===== config.mk =====
export PLATFORM = ihp-sg13g2
export DESIGN_NAME = plm_response_router
export DESIGN_NICKNAME = d
export VERILOG_FILES = /design/src/rtl/plm_sched_pkg.sv /design/src/rtl/plm_tag_delay.sv /design/src/rtl/plm_response_router.sv
export SDC_FILE = /design/constraint.sdc
export NUM_CORES = 1
export LEC_CHECK = 0
export ABC_AREA = 1
export BUFFER_PORTS_ARGS = -buffer_cell sg13g2_buf_2
export CORE_MARGIN = 20
export CORE_UTILIZATION = 43
export DETAILED_ROUTE_END_ITERATION = 6
export GPL_TIMING_DRIVEN = 0
export PLACE_DENSITY = 0.7
export SLEW_MARGIN = 20
export SYNTH_ARGS = -nofsm -noshare
export SYNTH_HDL_FRONTEND = slang
export SYNTH_SLANG_ARGS = --single-unit

===== constraint.sdc =====
create_clock -name clk -period 2.05 [get_ports clk]
set_input_delay 0.3075 -clock clk [delete_from_list [all_inputs] [get_ports clk]]
set_output_delay 0.3075 -clock clk [all_outputs]
set_load 0.02 [all_outputs]

===== src/rtl/plm_sched_pkg.sv =====
`default_nettype none
// ============================================================================
// Module      : plm_sched_pkg
// Description : Shared types and width helpers for the PLM scheduling kernels
//               and the PLM response router.
//               - plm_tag_t   : grant tag {valid, consumer, wr} carried down the
//                               read-latency pipe
//               - plm_*()     : derived widths (kernel count, consumer-index
//                               width, counter width, request/PLM bus widths)
// Revision    : 1.0 - initial release
// ============================================================================
package plm_sched_pkg;

   // Widest consumer index a tag can carry. The tag is a fixed-layout struct
   // so it can live in a package; narrower indices are zero-extended into it.
   localparam int CID_MAX_W = 8;

   typedef struct packed {
      logic                 valid;
      logic [CID_MAX_W-1:0] consumer;
      logic                 wr;
   } plm_tag_t;

   function automatic int plm_nkernels(input int nbanks, input int nports);
      return nbanks * nports;
   endfunction

   function automatic int plm_cid_w(input int nconsumers);
      return (nconsumers > 1) ? $clog2(nconsumers) : 1;
   endfunction

   // Outstanding counter must hold every grant that can be in flight.
   function automatic int plm_out_w(input int nkernels, input int read_latency);
      return $clog2(nkernels * (read_latency + 1) + 1);
   endfunction

   // One consumer request: write flag, address, write data.
   function automatic int plm_req_width(input int addr_w, input int value_w);
      return 1 + addr_w + value_w;
   endfunction

   // Flattened PLM input bus: one {we, addr, wdata} per kernel.
   function automatic int plm_input_width(input int nkernels, input int addr_w,
                                          input int value_w);
      return nkernels * (1 + addr_w + value_w);
   endfunction

   // Flattened PLM output bus: one read word per kernel.
   function automatic int plm_output_width(input int nkernels, input int value_w);
      return nkernels * value_w;
   endfunction

endpackage
`default_nettype wire


===== src/rtl/plm_tag_delay.sv =====
`default_nettype none
// ============================================================================
// Module      : plm_tag_delay
// Description : Fixed-depth shift register of grant tags, aligning a kernel's
//               grant with the PLM read data it produces DEPTH cycles later.
// Ports       : clk     - rising-edge clock
//               reset_n - asynchronous active-low clear of all stages
//               tag_i   - tag captured into stage 0 every cycle
//               tag_o   - final-stage tag
//               busy_o  - any stage holds a valid tag
// Revision    : 1.0 - initial release
// ============================================================================
module plm_tag_delay
   import plm_sched_pkg::*;
#(
   parameter int DEPTH = 1
) (
   input  logic     clk,
   input  logic     reset_n,
   input  plm_tag_t tag_i,
   output plm_tag_t tag_o,
   output logic     busy_o
);

   plm_tag_t stage_q [DEPTH];
   plm_tag_t stage_d [DEPTH];

   always_comb begin
      stage_d[0] = tag_i;
      for (int i = 1; i < DEPTH; i++) begin
         stage_d[i] = stage_q[i-1];
      end
   end

   always_ff @(posedge clk or negedge reset_n) begin
      if (!reset_n) begin
         for (int i = 0; i < DEPTH; i++) begin
            stage_q[i] <= '0;
         end
      end else begin
         for (int i = 0; i < DEPTH; i++) begin
            stage_q[i] <= stage_d[i];
         end
      end
   end

   always_comb begin
      busy_o = 1'b0;
      for (int i = 0; i < DEPTH; i++) begin
         busy_o = busy_o | stage_q[i].valid;
      end
   end

   assign tag_o = stage_q[DEPTH-1];

endmodule
`default_nettype wire


===== src/rtl/plm_response_router.sv =====
`default_nettype none
// ============================================================================
// Module      : plm_response_router
// Description : Routes PLM read data / write completions back to the consumer
//               that each kernel granted, PLM_READ_LATENCY+1 cycles after the
//               grant, and tracks per-consumer outstanding requests.
// Ports       : clk, reset_n          - clock, async active-low reset
//               grant_valid/consumer/wr - per-kernel grant this cycle
//               plm_outputs           - per-kernel PLM read word
//               resp_valid/resp_data  - per-consumer read response pulse/data
//               resp_wr_ack           - per-consumer write completion pulse
//               outstanding           - per-consumer in-flight request count
//               idle                  - nothing outstanding, all pipes empty
//               route_err             - sticky collision/bad-index/saturation
// Revision    : 1.0 - initial release
// ============================================================================
module plm_response_router
   import plm_sched_pkg::*;
#(
   parameter int ADDR_WIDTH       = 4,
   parameter int VALUE_WIDTH      = 8,
   parameter int NCONSUMERS       = 2,
   parameter int NBANKS           = 1,
   parameter int NPORTS           = 1,
   parameter int PLM_READ_LATENCY = 1,
   localparam int NKERNELS        = plm_nkernels(NBANKS, NPORTS),
   localparam int CID_W           = plm_cid_w(NCONSUMERS),
   localparam int OUT_W           = plm_out_w(NKERNELS, PLM_READ_LATENCY)
) (
   input  logic                                 clk,
   input  logic                                 reset_n,
   input  logic [NKERNELS-1:0]                  grant_valid,
   input  logic [NKERNELS-1:0][CID_W-1:0]       grant_consumer,
   input  logic [NKERNELS-1:0]                  grant_wr,
   input  logic [NKERNELS-1:0][VALUE_WIDTH-1:0] plm_outputs,
   output logic [NCONSUMERS-1:0]                resp_valid,
   output logic [NCONSUMERS-1:0][VALUE_WIDTH-1:0] resp_data,
   output logic [NCONSUMERS-1:0]                resp_wr_ack,
   output logic [NCONSUMERS-1:0][OUT_W-1:0]     outstanding,
   output logic                                 idle,
   output logic                                 route_err
);

   localparam int OUT_MAX = (2 ** OUT_W) - 1;

   if (ADDR_WIDTH < 1 || PLM_READ_LATENCY < 1 || NPORTS < 1 || NPORTS > 2 ||
       CID_W > CID_MAX_W) begin : g_param_check
      $error("plm_response_router: unsupported parameter combination");
   end

   // -------------------------------------------------------------------------
   // Tag capture and latency alignment
   // -------------------------------------------------------------------------
   plm_tag_t              cap_tag  [NKERNELS];
   plm_tag_t              fin_tag  [NKERNELS];
   logic [NKERNELS-1:0]   pipe_busy;
   logic [NKERNELS-1:0]   bad_idx;

   // Out-of-range consumer indices never enter the pipe as valid tags, so
   // they cannot produce a response or touch any counter.
   always_comb begin
      for (int k = 0; k < NKERNELS; k++) begin
         cap_tag[k].valid    = grant_valid[k] && (int'(grant_consumer[k]) < NCONSUMERS);
         cap_tag[k].consumer = CID_MAX_W'(grant_consumer[k]);
         cap_tag[k].wr       = grant_wr[k];
         bad_idx[k]          = grant_valid[k] && (int'(grant_consumer[k]) >= NCONSUMERS);
      end
   end

   for (genvar k = 0; k < NKERNELS; k++) begin : g_tag_delay
      plm_tag_delay #(
         .DEPTH (PLM_READ_LATENCY)
      ) u_tag_delay (
         .clk     (clk),
         .reset_n (reset_n),
         .tag_i   (cap_tag[k]),
         .tag_o   (fin_tag[k]),
         .busy_o  (pipe_busy[k])
      );
   end

   // -------------------------------------------------------------------------
   // Response routing, outstanding counters, error flag
   // -------------------------------------------------------------------------
   logic [NCONSUMERS-1:0]                  resp_valid_q,  resp_valid_d;
   logic [NCONSUMERS-1:0]                  resp_wr_ack_q, resp_wr_ack_d;
   logic [NCONSUMERS-1:0][VALUE_WIDTH-1:0] resp_data_q,   resp_data_d;
   logic [NCONSUMERS-1:0][OUT_W-1:0]       out_q,         out_d;
   logic                                   err_q,         err_d;

   always_comb begin
      logic hit;
      logic collide;
      logic sat_err;
      int   inc;
      int   dec;
      int   nxt;

      resp_valid_d  = '0;
      resp_wr_ack_d = '0;
      resp_data_d   = resp_data_q;
      out_d         = out_q;
      hit           = 1'b0;
      collide       = 1'b0;
      sat_err       = 1'b0;
      inc           = 0;
      dec           = 0;
      nxt           = 0;

      for (int c = 0; c < NCONSUMERS; c++) begin
         hit = 1'b0;
         inc = 0;
         dec = 0;
         // Ascending kernel scan: the first hit is the lowest index and wins;
         // any later hit for the same consumer is a dropped collision.
         for (int k = 0; k < NKERNELS; k++) begin
            if (fin_tag[k].valid && fin_tag[k].consumer == CID_MAX_W'(c)) begin
               dec = dec + 1;
               if (!hit) begin
                  hit = 1'b1;
                  if (fin_tag[k].wr) begin
                     resp_wr_ack_d[c] = 1'b1;
                  end else begin
                     resp_valid_d[c] = 1'b1;
                     resp_data_d[c]  = plm_outputs[k];
                  end
               end else begin
                  collide = 1'b1;
               end
            end
            if (cap_tag[k].valid && cap_tag[k].consumer == CID_MAX_W'(c)) begin
               inc = inc + 1;
            end
         end

         nxt = int'(out_q[c]) + inc - dec;
         if (nxt < 0) begin
            out_d[c] = '0;
            sat_err  = 1'b1;
         end else if (nxt > OUT_MAX) begin
            out_d[c] = OUT_W'(OUT_MAX);
            sat_err  = 1'b1;
         end else begin
            out_d[c] = OUT_W'(nxt);
         end
      end

      err_d = err_q | (|bad_idx) | collide | sat_err;
   end

   always_ff @(posedge clk or negedge reset_n) begin
      if (!reset_n) begin
         resp_valid_q  <= '0;
         resp_wr_ack_q <= '0;
         resp_data_q   <= '0;
         out_q         <= '0;
         err_q         <= 1'b0;
      end else begin
         resp_valid_q  <= resp_valid_d;
         resp_wr_ack_q <= resp_wr_ack_d;
         resp_data_q   <= resp_data_d;
         out_q         <= out_d;
         err_q         <= err_d;
      end
   end

   assign resp_valid  = resp_valid_q;
   assign resp_wr_ack = resp_wr_ack_q;
   assign resp_data   = resp_data_q;
   assign outstanding = out_q;
   assign route_err   = err_q;
   assign idle        = (out_q == '0) && !(|pipe_busy);

endmodule
`default_nettype wire


# Word level (Yosys, flattened, before mapping)
# Cells that the tools add are included.
[totals]
register_bits = 28
in_bits = 13
out_inout_bits = 26
word_cells = 49
[classes]
addsub = 4
magnitude_cmp = 4
mux = 18
bitwise_logic = 2
n_reduce_logical = 11
[ops]
columns = ["cell", "n"]
rows = [
  ["$add A3 B32 Y32", 2],
  ["$gt A32 B3 Y1 const B", 2],
  ["$lt A32 B1 Y1 const B", 2],
  ["$sub A32 B32 Y32", 2],
  ["$logic_not A8 Y1", 2],
  ["$mux W1", 14],
  ["$mux W2", 4],
  ["$logic_and A1 B1 Y1", 5],
  ["$logic_not A4 Y1", 1],
  ["$reduce_and A2 Y1", 2],
  ["$logic_not A1 Y1", 1],
  ["$not A1 Y1", 1],
  ["$or A1 B1 Y1", 1],
]

# Longest topological paths before layout
# Gate-level depths: netlist of the first run.
[depth]
depth_word = 11
depth_mapped = 7
depth_no_buf = 7

# By module
# A second synthesis of the first run with hierarchy kept.
[hier_totals]
hier_cells = 111
area_unflattened_um2 = 2531.1
[modules_own_cells]
columns = ["mod", "instances", "cells_each", "area_each_um2", "seq_area_each_um2"]
rows = [
  ["plm_response_router", 1, 100, 2033.9, 1224.7],
  ["plm_tag_delay", 1, 11, 497.1, 489.9],
]

# Worst setup path after synthesis of the first run
# OpenSTA, ideal clock, no wires.
[synth_timing]
path_type = "flip-flop to output port"
from = "register out_q, in the netlist outstanding[3]"
to = "output idle"
arrival_ps = 521
t_required_ps = 1742
slack_ps = 1221
path_stages_with_launch = 3
path_buffers = 0
path_cell_list = "dfrbpq_1 -> nor2_1 -> and3_1"
[synth_via]
elab_chain_len = 2
[synth_rtl]
columns = ["item", "line_no", "source"]
rows = [
  ["start, declared", "plm_response_router.sv:88", "logic [NCONSUMERS-1:0][OUT_W-1:0] out_q, out_d;"],
  ["start signal, assigned", "plm_response_router.sv:162", "out_q <= out_d;"],
  ["$logic_not A4 Y1", "plm_response_router.sv:172", "assign idle = (out_q == '0) && !(|pipe_busy);"],
  ["$logic_and A1 B1 Y1", "plm_response_router.sv:172", ""],
  ["end, declared", "plm_response_router.sv:40", "output logic idle,"],
]
# No other way between the ends.

# Worst setup path after layout of the first run
# Ends and elaborated chain as after synthesis.

==> run_results.csv, run 1 <==
group,metric,value,unit
route,antenna_left,0,
cts,htree_levels,2,
yosys,syn-instance-count,121,
worst_hold_path,min-delay-path-class,"input pin to flop",
die,chipWidth,111,µm
sta,tightest_slew,0.242,ns
setup_path,crit_start,"outstanding[3]",
setup_path,rr_startpoint,"g_tag_delay[0].u_tag_delay.tag_o[1]",
die,initial_core_util,0.475,
global_routing,overflow,0,
global_routing,grt_usage,0.0456,
cts,hold_buffers,0,
setup_path,timing.setup.critical_path_class,"flop to output port",
die,die_area,12200,µm²
global_routing,grt_pass1_vias,978,
sta,maxSlewViolCount,0,
global_routing,grt_max_degree,9,
sta,rsz0062_at_grt,"no",
placed_design,numPortBuffers,38,
route,wl_per_cell,22.6,µm
route,vias,905,
setup_path,crit_end,"idle",
route,drtIter0Drc,38,
route,routed_via_density,5.29,
setup_path,cp_max_fo,5,
cts,cts_buffers,5,
placed_design,place.gp.congestion,0.510,
setup_path,path_cells,"nor2_1, and3_1, buf_2",
pwr,leakage,133,nW
yosys,synth_cell_types,18,
cts,tritoncts,"built",
setup_path,r2r_slack,0.96,ns
global_routing,grt_antenna_before_repair,0,
yosys,syn_avg_cell_area,17.7,µm²
setup_path,cp_slowest_cell,"dfrbpq_1",
sta,slew_headroom,0.903,
setup_path,critPathMaxStageDelay,0.21,ns
setup_path,r2r_end,"resp_data[14]",
route,totalWireLength,3860,µm
sta,drv_fanout,0,
flow_run,drv_cap,0,
cts,cts_sinks,28,
sta,tns,0,ns
pwr,p_switching,0.297,mW
sta,holdWs,0.200,ns
route,drc_errors,0,
final_layout,final_layout_size_suffix_gt1_frac,0.304,
cts,path_clk_slew,0.05,ns
yosys,synth_area,2140,µm²
setup_path,rr_worst_depth,6,
cts,clock-root-buffer,"buf_4",
pwr,seqPwrFrac,0.665,
outcome,status,"complete, no violations",
sta,fmax,915,MHz
die,core,4500,µm²
placed_design,dp.final_hpwl,3190,µm
placed_design,place_inst,166,
setup_path,cp-start-kind,"flop",
sta,setup_ws,0.957,ns
route,dr.pass1.iters,4,
final_layout,area_growth_syn_to_layout,21.9,%
setup_path,worstSetupEndpointType,"output port",
cts,clk_path_buf_depth,2,
die,die_h,111,µm
die,pin_count,39,
sta,post-route-period-util,0.533,
yosys,ys_seq_elements,28,
final_layout,fin_cells,171,
cts,postCtsSetupBuffers,0,
sta,fin_crit,1.09,ns
pwr,p_int,1.03,mW
sta,finalHoldViolCount,0,
final_layout,nets,186,
die,core.rowCount,17,
sta,setup_viol,0,
yosys,seq_area_frac_synth,0.641,
pwr,powerDensity,510,nW/µm²
yosys,yosysWarnings,1,
yosys,synthesis.nets,134,
cts,clk_latency,0.19,ns
die,tap_cells,0,
placed_design,dp_slack,0.975,ns
setup_path,crit_required,1.74,ns
global_routing,grt_pass1_wl,6100,µm
pwr,clockPowerShare,0.146,
final_layout,num_antenna_cells,0,
cts,cts_resized,0,
pwr,peakVddDrop,0.00200,V
pwr,comb_power_share,0.189,
setup_path,cp_data_arrival_time,0.79,ns
sta,skew,0.00173,ns
pwr,swShare,0.223,
-- state kept, by name, indices dropped and copies added (netlist names) --
register	cells
resp_data	16
outstanding	4
g_tag_delay.u_tag_delay.tag_o	2
resp_valid	2
resp_wr_ack	2
g_tag_delay.u_tag_delay.busy_o	1
route_err	1
-- layer usage --
metal   share of wire  routed length (µm)  GRT usage  up-vias
Metal1              -                   -          -      505
Metal2           0.57                2200      0.117      396
Metal3           0.42                1630     0.0712        4
Metal4         0.0080                  31          0        0
Metal5              0                   0          0        -
-- power by group through the flow --
| stage | clock network, mW | registers, mW | logic [mW] |
|---|---|---|---|
| 6_report | 0.195 | 0.884 | 0.251 |
| 5_1_grt | 0.221 | 0.893 | 0.278 |
| 4_1_cts | 0.200 | 0.886 | 0.258 |
| 3_5_place_dp | 0 | 0.896 | 0.255 |
| 3_3_place_gp | 0 | 0.891 | 0.246 |
| 2_1_floorplan | 0 | 0.940 | 0.0907 |
-- layout make-up --
cell class / instances / area [µm²]
multi-input combinational: 75 / 644
inverter: 16 / 87.1
clock buffer: 5 / 72.6
fill: 250 / 1890
buffer: 2 / 38.1
sequential: 28 / 1370
timing repair buffer: 45 / 396
-- placed cells by master, fill, tap and decap left out, drive strengths merged --
| cell | instances |
|---|---|
| a21oi | 11 |
| and3 | 1 |
| buf | 52 |
| dfrbpq | 28 |
| inv | 16 |
| nand2 | 22 |
| nand2b | 3 |
| nand3 | 3 |
| nor2 | 21 |
| nor2b | 2 |
| nor3 | 2 |
| o21ai | 8 |
| xnor2 | 1 |
| xor2 | 1 |
-- cells in the mapped netlist --
cell type	n	area [µm²]
xor2_1	1	14.5
and3_1	1	12.7
a21oi_2	1	14.5
nor3_1	2	18.1
inv_1	16	87.1
nor2b_1	2	18.1
xnor2_1	1	14.5
nor2_1	18	131
buf_4	1	14.5
dfrbpq_1	28	1370
nand2_1	19	138
nand3_1	3	27.2
nand2_2	3	32.7
buf_8	1	23.6
o21ai_1	8	72.6
nor2_2	3	32.7
a21oi_1	10	90.7
nand2b_1	3	27.2
-- per-stage QoR --
step                       util  total power, mW  area (µm²)
after floorplan               -             1.03        2140
after global placement    0.552             1.14        2490
after detailed placement  0.563             1.15        2540
after CTS                 0.579             1.34        2610
after global routing      0.579             1.39        2610
final                     0.579             1.33        2610
-- worst min path at each step --
| stage | startpoint | endpoint | slack, ns | cells past startpoint |
|---|---|---|---|---|
| floorplan | g_tag_delay[0].u_tag_delay.tag_o[1] | resp_wr_ack[0] | 0.28 | 1 |
| global placement | resp_data[7] | resp_data[7] | 0.28 | 2 |
| detailed placement | resp_data[2] | resp_data[2] | 0.28 | 2 |
| CTS | grant_wr | g_tag_delay[0].u_tag_delay.tag_o[0] | 0.19 | 1 |
| global route | grant_wr | g_tag_delay[0].u_tag_delay.tag_o[0] | 0.18 | 1 |
| finish | grant_wr | g_tag_delay[0].u_tag_delay.tag_o[0] | 0.20 | 1 |
-- critical path: cells and delay by family (launching register included) --
kind	cells	cell delay (ns)
simple gates	2	0.29
flops	1	0.21
buf+inv	1	0.10
-- kinds of logic (layout without fill, tap and decap cells) --
family          after synthesis  count (layout)  synth area share
buf+inv                      18              68            0.0585
compound gates               19              19            0.0831
flops                        28              28             0.641
xor+xnor                      2               2            0.0136
simple gates                 54              54             0.204
Power figures use the tool's default switching activity.
==> run 2: changes to the inputs <==
- ABC_AREA: 1 -> 0
- PLACE_DENSITY: 0.7 -> 0.73
- clock period: 2.05 -> 0.9 ns (I/O delays scaled with it)
==> run_results.csv, run 2 <==
group,metric,value,unit
final_layout,utilization,0.596,
cts,cts_buffers,5,
final_layout,nets,155,
sta,finalHoldViolCount,0,
die,die_area,11900,µm²
placed_design,place.gp.congestion,0.538,
sta,drv_fanout,0,
route,drc_errors,0,
worst_hold_path,hold_path_depth,1,
flow_run,drv_cap,0,
cts,cts_sinks,28,
route,wl_per_cell,27.1,µm
yosys,synth_commonest_cells,"28 x dfrbpq_1, 18 x mux2_1, 4 x o21ai_1",
setup_path,cp_max_fo,2,
final_layout,fin_cells,140,
yosys,ys_seq_elements,28,
final_layout,num_antenna_cells,0,
yosys,synth-simple-area-share,0.103,
pwr,leakage,130,nW
global_routing,grt_pass1_vias,840,
route,vias,753,
sta,skew,0.00862,ns
setup_path,worstSetupEndpointType,"output port",
cts,path_clk_slew,0.08,ns
final_layout,area_growth_syn_to_layout,27.9,%
route,totalWireLength,3790,µm
yosys,synthMuxAreaShare,0.159,
cts,htree_levels,2,
yosys,synth_area,2060,µm²
die,tap_cells,0,
final_layout,final_layout_size_suffix_gt1_frac,0.443,
worst_hold_path,min-delay-path-class,"input pin to flop",
yosys,synth_top_area_frac,0.667,
placed_design,dp_slack,-0.161,ns
cts,clk_latency,0.19,ns
yosys,seq_area_frac_synth,0.667,
setup_path,rr_worst_depth,5,
yosys,synthesis.nets,94,
yosys,synthTopCellsByArea,"dfrbpq_1 67%, mux2_1 16%, o21ai_1 1.8%, a21oi_1 1.3%, nand3_1 1.3%",
setup_path,cp-start-kind,"flop",
yosys,syn_avg_cell_area,25.4,µm²
yosys,synth_flop_cell,"dfrbpq_1",
pwr,peakVddDrop,0.00632,V
global_routing,overflow,0,
sta,rsz0062_at_grt,"yes",
sta,slew_headroom,0.910,
die,core.rowCount,17,
route,antenna_left,0,
die,core,4410,µm²
placed_design,dp.final_hpwl,2970,µm
die,initial_core_util,0.466,
sta,post-route-period-util,0.985,
yosys,syn-instance-count,81,
route,drtIter0Drc,9,
route,routed_via_density,5.38,
yosys,synth_area_leader_cell,"dfrbpq_1",
sta,setup_viol,0,
global_routing,grt_pass1_wl,5720,µm
die,die_h,109,µm
yosys,synth_compound_area_frac,0.0441,
yosys,yosysWarnings,1,
final_layout,largest_reg_flops,16,
sta,fin_crit,0.886,ns
cts,clock-root-buffer,"buf_2",
route,dr.pass1.iters,4,
yosys,synth_cell_types,23,
global_routing,grt_antenna_before_repair,0,
sta,setup_ws,0.0139,ns
sta,maxSlewViolCount,0,
die,pin_count,39,
global_routing,grt_usage,0.0444,
placed_design,place_inst,126,
yosys,synth_xor_area_frac,0,
pwr,power,2.88,mW
sta,tightest_slew,0.226,ns
die,chipWidth,109,µm
yosys,synth_comb_area_leader,"multiplexers",
cts,tritoncts,"built",
pwr,powerDensity,1090,nW/µm²
cts,clk_path_buf_depth,2,
final_layout,final_common_cell,"buf_2",
sta,fmax,1130,MHz
setup_path,cp_data_arrival_time,0.75,ns
placed_design,numPortBuffers,38,
yosys,yosysMostFrequentCell,"dfrbpq_1",
setup_path,crit_required,0.76,ns
outcome,status,"complete, no violations",
global_routing,grt_max_degree,9,
final_layout,final_cell_mix,"43 x buf_2, 22 x dfrbpq_1, 18 x mux2_1",
setup_path,timing.setup.critical_path_class,"flop to output port",
run 2: changes by cell type in the layout (fill, tap and decap cells not counted), sizes merged, moves of 2 or more:
| cell | before | now |
|---|---|---|
| nor2 | 21 | 4 |
| nand2b | 3 | 1 |
| mux2 | 0 | 18 |
| and2 | 0 | 2 |
| buf | 52 | 60 |
| o21ai | 8 | 4 |
| nor2b | 2 | 5 |
| nand2 | 22 | 2 |
| inv | 16 | 3 |
| a21oi | 11 | 3 |
run 2: report_power, final:
| group | total [mW] | internal, mW | switching [mW] |
|---|---|---|---|
| Sequential | 1.97 | 1.90 | 0.0701 |
| Combinational | 0.576 | 0.266 | 0.310 |
| Clock | 0.334 | 0.112 | 0.222 |
run 2: cell families after synthesis:
| kind of cell | Yosys count |
|---|---|
| buf+inv | 5 |
| mux | 18 |
| compound gates | 9 |
| simple gates | 21 |
| flops | 28 |
run 2: final cells by class:
type,instances,area (µm²)
fillers,223,1780
repair buffers,54,503
inverters,3,16.3
plain buffers,2,38.1
flip-flops and latches,28,1380
clock buffers,5,45.4
multi-input cells,48,644
run 2: stage by stage:
step	instance area, µm²	setup TNS, ns	hold slack [ns]
floorplan	2060	0	0.167
global placement	2400	0	0.228
detailed placement	2450	-2.32	0.231
CTS	2570	-0.00350	0.0175
global route	2630	-0.0605	0.00337
finish	2630	0	0.0299
run 2: routing by layer:
layer / up-vias / GRT usage / routed length [µm]
Metal3: 9 / 0.0648 / 1520
Metal4: 0 / 0 / 42
Metal1: 424 / - / -
Metal2: 320 / 0.120 / 2230
Metal5: - / 0 / 0
run 2: timing repair:
item,4_1_cts,5_1_grt
hold buffers,0,1
hold endpoints to repair,0,1
setup buffers,4,4
gates resized for setup,12,2
endpoints found under the setup margin,17,14
run 2: critical path, cell delays in order, from the launching register on:
cell and delay (ns):
dfrbpq_2 0.21, nor4_2 0.13, nor2b_2 0.12, buf_2 0.10
run 2: path summary, 6_finish.rpt:
check	from	to	slack, ns
worst max-delay path	outstanding[3]	idle	0.01
worst min-delay path	grant_valid	g_tag_delay[0].u_tag_delay.busy_o	0.03
worst max register to register	g_tag_delay[0].u_tag_delay.busy_o	resp_data[15]	0.07
worst min register to register	g_tag_delay[0].u_tag_delay.tag_o[0]	resp_wr_ack[0]	0.32
max in group asynchronous	reset_n	resp_data[14]	0.40
min in group asynchronous	reset_n	outstanding[1]	0.37
==> run 3: changes to the inputs <==
--- a/config.mk
+++ b/config.mk
@@ -10,6 +10,7 @@
 export CORE_MARGIN = 20
-export CORE_UTILIZATION = 43
+export CORE_UTILIZATION = 44
 export DETAILED_ROUTE_END_ITERATION = 6
 export GPL_TIMING_DRIVEN = 0
-export PLACE_DENSITY = 0.73
+export PLACE_DENSITY = 0.74
+export SETUP_SLACK_MARGIN = 0.5
 export SLEW_MARGIN = 20
==> constraint.sdc (replaced) <==
create_clock -name clk -period 0.9 [get_ports clk]
set_input_delay 0.18 -clock clk [delete_from_list [all_inputs] [get_ports clk]]
set_output_delay 0.18 -clock clk [all_outputs]
set_load 0.02 [all_outputs]
==> run_results.csv, run 3 (synthesis gave the netlist of run 2 again) <==
group,metric,value,unit
route,drtIter0Drc,33,
sta,drv_fanout,0,
sta,setup_viol,1,
worst_hold_path,min_to,"g_tag_delay[0].u_tag_delay.tag_o[0]",
sta,post-route-period-util,1.07,
sta,rsz0062_at_grt,"yes",
outcome,violations,"negative setup slack",
pwr,p_int,2.73,mW
die,chipWidth,108,µm
sta,fin_crit,0.963,ns
die,core,4380,µm²
setup_path,timing.setup.critical_path_class,"flop to output port",
final_layout,area_growth_syn_to_layout,66.2,%
worst_hold_path,min-delay-path-class,"input pin to flop",
cts,hold_buffers,0,
die,die_h,108,µm
global_routing,grt_pass1_vias,942,
setup_path,cp_max_fo,2,
pwr,comb_power_share,0.298,
placed_design,dp_slack,-0.126,ns
outcome,status,"finished with violations",
route,drc_errors,0,
pwr,p_switching,0.727,mW
cts,clk_latency,0.20,ns
die,core.rowCount,17,
sta,skew,0.00329,ns
flow_run,drv_cap,0,
final_layout,utilization,0.780,
placed_design,numPortBuffers,38,
sta,tightest_slew,0.110,ns
cts,path_clk_slew,0.08,ns
final_layout,final_common_cell,"buf_8",
sta,holdWs,0.0533,ns
worst_hold_path,hold_path_depth,1,
setup_path,cp_data_arrival_time,0.78,ns
pwr,clockPowerShare,0.116,
sta,fmax,1040,MHz
pwr,seqPwrFrac,0.587,
setup_path,cp_slowest_cell,"dfrbpq_2",
pwr,swShare,0.210,
placed_design,place.gp.congestion,0.527,
cts,clk_path_buf_depth,2,
cts,htree_levels,2,
setup_path,r2r_slack,0.06,ns
setup_path,critPathMaxStageDelay,0.21,ns
cts,cts_buffers,5,
pwr,power,3.46,mW
route,routed_via_density,5.31,
sta,slew_headroom,0.956,
global_routing,overflow,0,
final_layout,num_antenna_cells,0,
setup_path,crit_required,0.72,ns
placed_design,dp.final_hpwl,2930,µm
final_layout,nets,179,
die,die_area,11700,µm²
global_routing,grt_antenna_before_repair,0,
cts,clock-root-buffer,"buf_2",
final_layout,final_cell_mix,"34 x buf_8, 29 x buf_1, 25 x dfrbpq_2",
pwr,leakage,105,nW
final_layout,final_layout_size_suffix_gt1_frac,0.587,
final_layout,fin_cells,167,
die,initial_core_util,0.469,
route,dr.pass1.iters,4,
sta,setup_ws,-0.0631,ns
setup_path,path_cells,"nor4_2, nor2b_2, buf_8",
placed_design,place_inst,126,
setup_path,r2r_end,"resp_data[5]",
final_layout,largest_reg_flops,16,
global_routing,grt_pass1_wl,6780,µm
sta,finalHoldViolCount,0,
route,wl_per_cell,26.8,µm
route,totalWireLength,4480,µm
global_routing,grt_max_degree,9,
cts,cts_sinks,28,
cts,tritoncts,"built",
pwr,powerDensity,1010,nW/µm²
setup_path,cp-start-kind,"flop",
die,pin_count,39,
global_routing,grt_usage,0.0535,
setup_path,rr_worst_depth,5,
die,tap_cells,0,
route,antenna_left,0,
setup_path,worstSetupEndpointType,"output port",
pwr,peakVddDrop,0.00608,V
worst_hold_path,hold_start,"grant_wr",
sta,maxSlewViolCount,0,
route,vias,887,
setup_path,rr_startpoint,"g_tag_delay[0].u_tag_delay.tag_o[1]",
## run 3: cell types whose count changed in the layout (fill, tap and decap cells not counted), sizes merged
cell	before	now
dlygate4sd3	1	0
buf	60	88
## run 3: worst max path at each step
stage               slack [ns]                                 from              to
finish                   -0.06                       outstanding[2]            idle
detailed placement       -0.13  g_tag_delay[0].u_tag_delay.tag_o[1]    resp_data[4]
floorplan                 0.18  g_tag_delay[0].u_tag_delay.tag_o[1]  outstanding[0]
global route             -0.12                       outstanding[2]            idle
global placement          0.09                          grant_valid  outstanding[0]
CTS                      -0.07                       outstanding[2]            idle
## run 3: critical path, delay by kind of cell (launching register included)
family	cells	cell delay (ns)
flops	1	0.21
buf+inv	1	0.09
simple gates	2	0.28
## run 3: power groups by stage
stage                     Sequential (mW)  Combinational [mW]  Clock [mW]
after floorplan                      2.13               0.172           0
after detailed placement             2.04               0.504           0
after global placement               2.03               0.485           0
after global routing                 2.04                1.08       0.447
after CTS                            2.02                1.00       0.408
final                                2.03                1.03       0.400
## run 3: timing repair
| action | CTS | global route |
|---|---|---|
| setup buffers | 27 | 6 |
| endpoints found under the setup margin | 79 | 51 |
| pin swaps | 9 | 7 |
| resized for setup | 74 | 6 |
## run 3: layout make-up
cell class                 count  area (µm²)
sequential                    28        1420
inverter                       3        16.3
clock buffer                   8        67.1
fill                         141         963
timing repair buffer          78        1200
buffer                         2        47.2
multi-input combinational     48         666
## run 3: through the flow
| stage | TNS, ns | instance area [µm²] |
|---|---|---|
| after floorplan | 0 | 2080 |
| after global placement | 0 | 2430 |
| after detailed placement | -1.65 | 2480 |
| after CTS | -0.0713 | 3350 |
| after global routing | -0.124 | 3420 |
| final | -0.0631 | 3420 |
## run 3: metal layers
layer	vias to the layer above	global-route usage	wire length, µm
Metal4	0	0	56
Metal1	477	-	-
Metal2	402	0.150	2750
Metal3	8	0.0744	1670
Metal5	-	0	0
